`src/rtl/if_stage.sv`:
```
// MIPS32 instruction-fetch stage: owns the fetch PC, issues credit-limited word requests
// to instruction memory and queues returned words for decode.
module if_stage #(
  parameter logic [31:0] RESET_PC   = 32'h0000_0000,
  parameter int unsigned FIFO_DEPTH = 2
) (
  input  logic        clk,
  input  logic        rst_n,
  output logic        imem_req,
  output logic [31:0] imem_addr,
  input  logic        imem_gnt,
  input  logic        imem_rvalid,
  input  logic [31:0] imem_rdata,
  input  logic        redirect,
  input  logic [31:0] redirect_pc,
  output logic        id_valid,
  input  logic        id_ready,
  output logic [31:0] Instruction,
  output logic [31:0] id_pc,
  output logic [31:0] id_pc_plus4
);

  localparam int unsigned PtrW = $clog2(FIFO_DEPTH);
  localparam int unsigned CntW = $clog2(FIFO_DEPTH + 1);
  localparam int unsigned SumW = CntW + 1;

  logic [31:0]     fetchPc, respPc;
  logic [31:0]     pcMem    [FIFO_DEPTH];
  logic [31:0]     instrMem [FIFO_DEPTH];
  logic [PtrW-1:0] rdPtr, wrPtr;
  logic [CntW-1:0] count, outstanding, dropCnt;

  logic            pop, grant, rspOk, push;
  logic [SumW-1:0] inFlight;
  logic [31:0]     alignedRedirect;
  logic            unusedBits;

  assign alignedRedirect = {redirect_pc[31:2], 2'b00};
  assign unusedBits      = ^redirect_pc[1:0];

  assign id_valid = (count != '0);
  assign pop      = id_valid & id_ready & ~redirect;

  // Credit includes the same-cycle pop so a full queue draining at 1/cycle keeps fetching.
  assign inFlight = SumW'(outstanding) + SumW'(count) - SumW'(pop);
  assign imem_req = rst_n & ~redirect & (inFlight < SumW'(FIFO_DEPTH));
  assign imem_addr = fetchPc;
  assign grant    = imem_req & imem_gnt;

  // A response with nothing outstanding is a protocol error and is ignored entirely.
  assign rspOk = imem_rvalid & (outstanding != '0);
  assign push  = rspOk & ~redirect & (dropCnt == '0);

  always_ff @(posedge clk) begin
    if (!rst_n) begin
      fetchPc     <= RESET_PC;
      respPc      <= RESET_PC;
      rdPtr       <= '0;
      wrPtr       <= '0;
      count       <= '0;
      outstanding <= '0;
      dropCnt     <= '0;
    end else begin
      outstanding <= outstanding + CntW'(grant) - CntW'(rspOk);
      if (redirect) begin
        fetchPc <= alignedRedirect;
        respPc  <= alignedRedirect;
        rdPtr   <= '0;
        wrPtr   <= '0;
        count   <= '0;
        dropCnt <= outstanding - CntW'(rspOk);
      end else begin
        if (grant) fetchPc <= fetchPc + 32'd4;
        if (rspOk && (dropCnt != '0)) dropCnt <= dropCnt - 1'b1;
        if (push) begin
          wrPtr  <= wrPtr + 1'b1;
          respPc <= respPc + 32'd4;
        end
        if (pop) rdPtr <= rdPtr + 1'b1;
        count <= count + CntW'(push) - CntW'(pop);
      end
    end
  end

  // Queue storage needs no reset: entries are only visible while count is non-zero.
  always_ff @(posedge clk) begin
    if (push) begin
      pcMem[wrPtr]    <= respPc;
      instrMem[wrPtr] <= imem_rdata;
    end
  end

  always_comb begin
    Instruction = '0;
    id_pc       = '0;
    id_pc_plus4 = '0;
    if (id_valid) begin
      Instruction = instrMem[rdPtr];
      id_pc       = pcMem[rdPtr];
      id_pc_plus4 = pcMem[rdPtr] + 32'd4;
    end
  end

endmodule
```
`config.mk`:
```
export PLATFORM = ihp-sg13g2
export DESIGN_NAME = if_stage
export DESIGN_NICKNAME = d
export VERILOG_FILES = /design/src/rtl/if_stage.sv
export SDC_FILE = /design/constraint.sdc
export NUM_CORES = 1
export LEC_CHECK = 0
export ABC_AREA = 0
export BUFFER_PORTS_ARGS = -buffer_cell sg13g2_buf_4
export CAP_MARGIN = 20
export CORE_AREA = 20 20 227 230
export DETAILED_ROUTE_END_ITERATION = 16
export DIE_AREA = 0 0 247 250
export PLACE_DENSITY = 0.67
export SYNTH_ARGS = -nofsm -noshare
export SYNTH_HDL_FRONTEND = slang
export SYNTH_SLANG_ARGS = --single-unit
```
`constraint.sdc`:
```
create_clock -name clk -period 1.59 [get_ports clk]
set_input_delay 0.0795 -clock clk [delete_from_list [all_inputs] [get_ports clk]]
set_output_delay 0.0795 -clock clk [all_outputs]
set_load 0.02 [all_outputs]
```
* After elaboration in Yosys (flattened, before gate mapping) *
Memories as Yosys holds them, arrays and structs flattened. A register that Yosys moved wholly into a read port is not among the register bits.
Cells that the tools add are included.

word-level totals
  flip-flop bits (word level) = 72
  latch bits = 0
  memory bits (writable) = 128
  ROM bits = 0
  bits of input ports = 70
  word-level logic and storage cells = 59
  memories = 2

memory list
  memory    words  width  rd ports  clocked after Yosys merged registers in  write ports  RTL line  text
  instrMem  2      32     1         1                                        1            29        logic [31:0] instrMem [FIFO_DEPTH];
  pcMem     2      32     1         1                                        1            28        logic [31:0] pcMem [FIFO_DEPTH];

operators by class
  $add $sub $neg = 13
  multiply operators = 0
  divide/modulo/power cells = 0
  order comparisons = 1
  equal/unequal tests = 0
  shift operators = 0
  muxes and demuxes = 15
  bitwise gates (word level) = 10
  reduce and logical (&&, ||, !) cells = 9

operators by type and width
  kind                   number
  $mux 32                7
  $add 32x3->32 const B  3
  $reduce_bool 2->1      6
  $and 1x1->1            8
  $mux 1                 6
  $sub 2x1->2            3
  $add 2x1->2            2
  $mux 2                 2
  $add 2x2->3            1
  $lt 3x2->1 const B     1
  $sub 3x1->3            1
  $add 1x1->1 const B    2
  $logic_not 2->1        1
  $not 1->1              2
  $reduce_or 2->1        1
  $sub 2x1->2 const B    1
  $logic_and 1x1->1      1

* Logic depth before layout (Yosys ltp) *
Gate-level depths: netlist (run 1).

  depth in word-level cells = 9
  depth in mapped cells = 11

* Worst setup path before layout (run 1) *
Ideal clock, no wire load.

  kind = reg2out
  from = register (tool-made name)
  to = output port id_pc_plus4[30]
  data arrival time = 1.460 ns
  slack = 0.051 ns
  cell stages (with the launch flop) = 10
  cell sequence = dfrbpq_1 buf_8 buf_16 buf_16 nand2b_1 o21ai_1 nand4_1 nor4_1 a21oi_1 nor3_1

RTL lines
  element        RTL line  text
  end, declared  20        output logic [31:0] id_pc_plus4

==> results.md, run 1 <==
Outcome:
- The run finished, with violations left.
- The final reports fail on fanout limit, setup timing.

STA:
- The final-layout worst hold slack is about 0.035 ns.
- Setup violations remaining at the end of the flow were counted as 27.
- Dividing the final minimum period by the clock period gives 121%.
- Across the routed clock network, the largest skew measured is about 0.013 ns.
- The final critical path time including I/O delays and setup is 1.92 ns.
- The actual transition at the worst max-transition pin is between 0.2 and 0.3 ns.
- Setup repair after global routing could not meet its margin everywhere.
- The fmax is 521 MHz.
- The max-fanout violation count is 1.
- The number of max-slew violations in the final report is 0.
- The post-route worst setup slack is -0.328 ns.
- The count of endpoints failing hold in the final timing report is 0.
- Measured against its own limit, the worst slew margin works out to 89.8%.

Clocking:
- Clock tree synthesis found a total of 193 sinks.
- The master cell of the clock root buffer is sg13g2_buf_8.
- The H-tree depth is 5.
- The clock transition time at the flip-flop clock pins of the worst setup and hold paths is 0.03 ns.
- The clock tree buffer depth is 3.
- For the worst-skew pair, the clock arrives at the later sink with an insertion delay of 0.38 ns.
- The CTS tree is built.
- The CTS buffer count is 49.

Final layout:
- Leaving out fill and tap cells, the most frequent cell in the layout is sg13g2_tiehi.
- The number of non-filler instances in the completed layout is around 1,700.
- The number of antenna diodes in the final layout is 0.
- The fraction of final layout cells with drive strength greater than 1 is 21.1%.
- The top cell types in the final layout, fill and taps aside, are sg13g2_tiehi, sg13g2_dfrbpq_1, sg13g2_buf_4.
- Once layout is done, the placed cells without fillers occupy ~0.028 mm2.
- The fill cell total of the finished layout is 1,966.
- Compared with the post-synthesis result, the final layout area differs by 45.1%.
- In the final design database the tool counted 1,752 nets.

Floorplan:
- The area of the die is 0.0618 mm2.
- The die is 247 um wide.
- The count of boundary I/O pins is 200.
- The well tap count is 0.
- The row count is 54.
- The initial utilization of the core area, before any placement, comes to 45.3%.
- From bottom edge to top edge, the die measures 250 um.
- The floorplan step defined a core boundary enclosing 0.0421 mm2.

Place:
- Once detailed placement completed, the half-perimeter wirelength came to 33,300 um.
- In this run the tool buffered the top-level ports with 191 buffer cells.
- In this run the cell area measured after placement is 0.0237 mm2.
- The number of placed instances with taps included is 1,537.
- The congestion estimate from routability-driven global placement came to 0.550.
- The worst-case setup slack after placement is -0.0765 ns.

Global routing:
- The maximum number of pins on one net before global-route repair is 17.
- The overall track demand over capacity in global routing is 8.98%.
- The total global routing overflow is 0.
- The number of antenna violations at the first check in global routing is 0.
- The first-pass GRT wire length is between 60,000 and 70,000 um.
- The via count of the first global-routing pass is 9,631.

Synthesis:
- The post-synthesis sequential area ratio is 49.6%.
- The cell taking the most area after synthesis is sg13g2_dfrbpq_1.
- After synthesis, the cell types taking the most area are sg13g2_dfrbpq_1, sg13g2_mux2_1, sg13g2_a21oi_1.
- For this run, the number of Yosys warnings is 1.
- Synthesis handed over a netlist of 1,092 instances.
- The post-synth design cell area is around 0.019 mm2.
- The post-synthesis register bit count is around 190.
- The top cell type's share of synthesized area is 49.6%.
- The count of unique library cells instantiated by Yosys is 32.
- A synthesized cell averages 17.5 um2.

Pwr:
- The leakage power summed over all cells is 1150 nW.
- The maximum VDD drop is 0.0136 V.
- The power density of the placed cells is 470 mW/mm2.
- The final total power is approximately 13 mW.

Detailed routing:
- After detailed routing, the number of vias per cell comes to 5.49.
- The detailed router's first-iteration violation count is 434.
- The via total after detailed routing is ~9,200.
- The number of nets with antenna violations after detailed routing is 0.
- Dividing the detail-routed wire length by the instance count gives about 26 um.
- For this run, design rule violations remaining after detail routing come to 0.
- Before antenna repair, the detailed router went through 4 iterations.
- The total wirelength of the detailed-routed design is 43,400 um.

Run:
- The tool flagged a number of max-cap violations equal to 0.

Worst setup path:
- STA puts the critical path data arrival time at 1.84 ns.
- The kind of critical path is reg -> out.
- The sort of element at the end of the critical path is a primary output.
- The critical path required time is 1.51 ns.
- The element type at the critical path start is a register.
- Of all nets on the critical path, the largest fanout is 6.

Min path:
- In this run the worst hold path is classified as in -> reg.
per-stage QoR:
| step | setup TNS, ns | utilization, % |
|---|---|---|
| 4_1_cts | -5.93 | 63.4 |
| 6_report | -5.84 | 65.7 |
| 2_1_floorplan | 0 | - |
| 3_5_place_dp | -0.246 | 56.3 |
| 5_1_grt | -10.52 | 65.7 |
| 3_3_place_gp | -0.0646 | 56.3 |
per-layer routing:
metal | vias up | GRT usage (%) | wire length (um)
Metal1 | 4912 | - | -
Metal2 | 4167 | 21.3 | 22600
Metal3 | 147 | 15.3 | 20100
Metal4 | 0 | 0 | 763
Metal5 | - | 0 | 0
repair_timing:
action | 4_1_cts | 5_1_grt
setup endpoints to repair | 49 | 56
setup buffers | 15 | 18
pin swaps | 13 | 28
cloned | 0 | 0
hold buffers | 64 | 0
resized for setup | 59 | 104
hold endpoints to repair | 129 | 0
registers in the layout, indices dropped and copies added, names as in the netlist, named ones only:
name and flops:
respPc 30, imem_addr 30, rdPtr 1, outstanding 2, wrPtr 1, instrMem 64, count 2, pcMem 60
dropCnt 2
synthesized netlist by cell type, drive strengths merged:
library cell  count
xor2             20
a221oi            1
nor2b            20
inv              23
nor2             66
tiehi             1
and3             13
nand4            31
nand2b           46
mux2            147
buf             104
o21ai            59
or2               6
a21oi           120
a21o              8
or3               2
a22oi            19
nand2            74
tielo             1
and4              5
and2             35
nor4             10
nand3            35
nor3             23
dfrbpq          193
xnor2            30
cell type report:
class	count	area (um2)	share of cell area (%)
sequential	193	9460	34.2
tie	199	1440	5.22
clock buffer	49	1500	5.43
timing repair buffer	446	6260	22.6
multi-input combinational	770	8880	32.1
clock inverter	1	5.44	0.0197
inverter	23	125	0.452
critical path, stage by stage (launching register included):
cell	delay (ns)
sg13g2_dfrbpq_2	0.24
sg13g2_buf_8	0.10
sg13g2_buf_8	0.06
sg13g2_nand4_1	0.09
sg13g2_o21ai_1	0.10
sg13g2_and4_2	0.27
sg13g2_nor2b_2	0.16
sg13g2_buf_2	0.10
sg13g2_and2_1	0.09
sg13g2_mux2_1	0.16
sg13g2_buf_4	0.09
power breakdown:
part,internal (mW),switching (mW),total [mW]
combinational,0.614,0.530,1.14
sequential,7.17,0.201,7.37
clock,2.99,1.52,4.51
cell families after synthesis:
family | Yosys count | share of synthesized area (%)
buffers and inverters | 127 | 5.23
AO/OA/AOI/OAI | 207 | 10.2
multiplexers | 147 | 14.0
AND/OR/NAND/NOR | 366 | 17.1
flip-flops | 193 | 49.6
other | 2 | 0.0761
XOR/XNOR | 50 | 3.81
worst paths after layout:
kind	slack, ns	depth (start not counted)	to	start
worst min-delay path	0.03	3	respPc[3]	rst_n
worst max register to register	0.11	7	instrMem[0][31]	outstanding[0]
worst min register to register	0.31	1	pcMem[0][10]	pcMem[0][10]
worst max-delay path	-0.33	10	id_pc_plus4[23]	register
No activity file was read; power rests on OpenSTA's default activity.
==> inputs of run 2 (changes only) <==
--- a/config.mk
+++ b/config.mk
@@ -8,9 +8,9 @@
 export ABC_AREA = 0
 export BUFFER_PORTS_ARGS = -buffer_cell sg13g2_buf_4
 export CAP_MARGIN = 20
-export CORE_AREA = 20 20 227 230
+export CORE_AREA = 20 20 195 268
 export DETAILED_ROUTE_END_ITERATION = 16
-export DIE_AREA = 0 0 247 250
+export DIE_AREA = 0 0 215 288
 export PLACE_DENSITY = 0.67
 export SYNTH_ARGS = -nofsm -noshare
 export SYNTH_HDL_FRONTEND = slang
==> run 2 against run 1 <==
  * The flow still finishes with violations (fanout limit, setup timing)
  * Worst hold slack improved by 0.0090 ns
  * Global-route usage about the same
  * Sequential power about the same
  * Final area decreased by 2.3%
  * Critical path depth increased by 1
  * Flip-flop and latch count unchanged
  * Maximum frequency increased by 0.98%
  * Total power decreased by 0.34%
  * Routed wire length decreased by 2.0%
  * Critical endpoint is now id_pc_plus4[29]
  * Largest power group unchanged
  * Highest routed layer unchanged
==> results.md, run 2 (same netlist as run 1, synthesis figures left out) <==
Floorplan:
- The well tap count is 0 (unchanged).
- The area of the die is 0.0619 mm2 (+0.28%).
- The count of boundary I/O pins is 200 (unchanged).
- The effective utilization at floorplan was 45.1% (-0.15 points).
- The row count was 64 (+19%).
- The vertical die dimension is 288 um (+15%).
- The horizontal extent of the die is 215 um (-13%).
- The core region area was 0.0423 mm2 (+0.33%).

Final layout:
- The area growth from synthesis to layout is 41.8%.
- The core utilization of the finished layout is 64.0% (-1.7 points).
- More flip-flops sit in one register than any other, and that register is instrMem.
- Leaving out fill and tap cells, the most frequent cells in the layout are sg13g2_tiehi, sg13g2_dfrbpq_1, sg13g2_buf_4.
- The largest registers in the layout are instrMem: 64 flops, pcMem: 60 flops.
- The final instance area is 0.0270 mm2 (-2.3%).
- The final layout net count came to 1,749 (-0.17%).
- The antenna cell count is 0 (unchanged).
- The fraction of final layout cells with drive strength greater than 1 was 20.0% (-1.1 points).
- The flip-flop count of the largest register, all copies and words added is 64 (unchanged).
- Leaving out fill and tap cells, the most frequent cell in the layout is sg13g2_tiehi.

STA:
- The setup skew after layout is 0.00662 ns (-0.00615 ns).
- The final period utilization is 119% (-1.2 points).
- The relative slew slack is 87.9% (-1.9 points).
- The max-fanout violation count was 1 (unchanged).
- Setup repair after global routing could not meet its margin everywhere.
- The final critical path time including I/O delays and setup is 1.90 ns (-0.0187 ns).
- The number of max-slew violations in the final report is 0 (unchanged).
- The number of setup violations in the final report is 26 (-3.7%).
- The setup TNS came to -4.84 ns (+0.995 ns).
- The final-layout worst hold slack is 0.0438 ns (+0.00899 ns).
- The fmax came to 527 MHz (+0.98%).
- The count of endpoints failing hold in the final timing report is 0 (unchanged).
- The post-route worst setup slack is -0.309 ns (+0.0187 ns).
- The actual transition at the worst max-transition pin is 0.303 ns (+0.0477 ns).

Detailed routing:
- After detailed routing, no signal wire sits above Metal4.
- The wire length on Metal4 is 986 um (+29%).
- The number of optimization iterations in the first detailed-route pass came to 4 (unchanged).
- The number of nets with antenna violations after detailed routing is 0 (unchanged).
- The wire length the detailed router placed on Metal2 is 21,600 um (-4.5%).
- The number of remaining DRC errors is 0 (unchanged).
- The routed via count divided by cell count is 5.53 (+0.74%).
- The average wire per standard cell is 25.4 um (-1.8%).
- The total wirelength of the detailed-routed design is 42,500 um (-2.0%).
- The via total after detailed routing is 9,278 (+0.56%).
- The Metal3 wire length is 20,000 um (-0.40%).
- The detailed router's first-iteration violation count is 371 (-15%).

Worst setup path:
- The worst setup path is of the reg -> out kind.
- The depth of the worst register-to-register path came to 7 (unchanged).
- Traced cell by cell, the critical path runs through buf_8 > buf_2 > nand2b_1 > o21ai_1 > nand4_1 > buf_4 > nor4_2 > buf_1 > xnor2_1 > nor2_1 > buf_4.
- The setup slack of the worst register-to-register path is 0.11 ns (about the same).
- The critical path required time is 1.51 ns (about the same).
- The capture point of the critical path is id_pc_plus4[29].
- The worst setup path is launched from a register.
- The stage delay of the slowest cell on the critical path is 0.21 ns (-0.06 ns).
- The startpoint of the worst register-to-register path is outstanding[0].
- The worst setup path is captured at a primary output.
- The maximum net fanout on the critical path is 8 (+2).
- The worst-path cell with the longest stage delay is sg13g2_dfrbpq_2.
- Counting stages on the worst path, the most repeated cell is sg13g2_buf_4.
- The destination of the worst register-to-register timing path is instrMem[1][31].
- The data arrival time at the worst-slack endpoint is 1.82 ns (-0.02 ns).

Min path:
- The worst hold path class is in -> reg.

Global routing:
- The total global routing overflow is 0 (unchanged).
- The maximum number of pins on one net before global-route repair came to 17 (unchanged).
- The overall track demand over capacity in global routing is 8.98% (about the same).
- The first-pass GRT wire length is 64,900 um (about the same).
- The via count of the first global-routing pass came to 9,565 (-0.69%).
- The number of antenna violations at the first check in global routing is 0 (unchanged).

Place:
- The number of port buffers is 191 (unchanged).
- The routability congestion estimate from global placement is 0.535 (-2.8%).
- The worst-case setup slack after placement is -0.0448 ns (+0.0316 ns).
- The half-perimeter wire length after detailed placement came to 33,400 um (+0.41%).
- The post-placement cell area is 0.0237 mm2 (-0.15%).

Outcome:
- The final reports fail on fanout limit, setup timing.
- The run finished, with violations left.

Clocking:
- The CTS buffer count is 49 (unchanged).
- The clock transition time at the flip-flop clock pins of the worst setup and hold paths is 0.03 ns (about the same).
- The H-tree depth is 5 (unchanged).
- The clock latency reported for the late side of the worst-skew pair is 0.37 ns (about the same).
- The clock tree buffer depth is 3 (unchanged).
- The count of clock tree sinks is 193 (unchanged).
- TritonCTS built the clock tree.
- The root buffer cell chosen for the clock tree is sg13g2_buf_8.

Pwr:
- The leakage power summed over all cells came to 1180 nW (+2.3%).
- The power density of the placed cells is 480 mW/mm2 (+2.0%).
- The maximum VDD drop is 0.00721 V (-47%).

Run:
- The count of maximum capacitance violations is 0 (unchanged).
## run 2: final cells by class
class,count,area (um2)
Fill cell,2041,15200
Sequential cell,193,9460
Multi-Input combinational cell,770,8770
Timing Repair Buffer,443,5740
Clock buffer,49,1500
Tie cell,199,1440
Inverter,23,125
Clock inverter,1,5.44
## run 2: repair_timing
item                                    4_1_cts  5_1_grt
resized for setup                            61       39
pin swaps                                    24       19
endpoints found under the hold margin       128        0
hold buffers                                 67        0
setup buffers                                34       10
endpoints found under the setup margin       55       79
## run 2: worst min path at each step
stage | startpoint | end | slack, ns | depth (start not counted)
after floorplan | redirect_pc[11] | imem_addr[11] | 0.19 | 2
after global placement | redirect_pc[13] | imem_addr[13] | 0.27 | 3
after detailed placement | redirect_pc[12] | imem_addr[12] | 0.27 | 3
after CTS | imem_gnt | outstanding[0] | 0.02 | 5
after global routing | imem_gnt | outstanding[0] | 0.06 | 5
final | imem_gnt | outstanding[0] | 0.04 | 5
## run 2: critical path: cells and delay by family (launching register included)
family / cells / cell delay (ns)
XOR/XNOR: 1 / 0.09
AND/OR/NAND/NOR: 4 / 0.49
AO/OA/AOI/OAI: 1 / 0.14
buffers and inverters: 5 / 0.53
flip-flops: 1 / 0.21
## run 2: metal layers
layer | up-vias | global-route usage (%)
Metal2 | 4187 | 21.4
Metal4 | 0 | 0
Metal3 | 190 | 15.0
Metal1 | 4901 | -
Metal5 | - | 0
## run 2: metrics by stage
stage	cells	total power [mW]
6_report	1678	13.0
5_1_grt	1678	13.4
4_1_cts	1676	13.0
3_5_place_dp	1527	8.40
3_3_place_gp	1525	8.37
2_1_floorplan	1289	8.01
## run 2: where the power goes
| group | internal (mW) | switching, mW |
|---|---|---|
| Clock | 2.99 | 1.48 |
| Combinational | 0.623 | 0.516 |
| Sequential | 7.17 | 0.198 |
| Total | 10.8 | 2.19 |
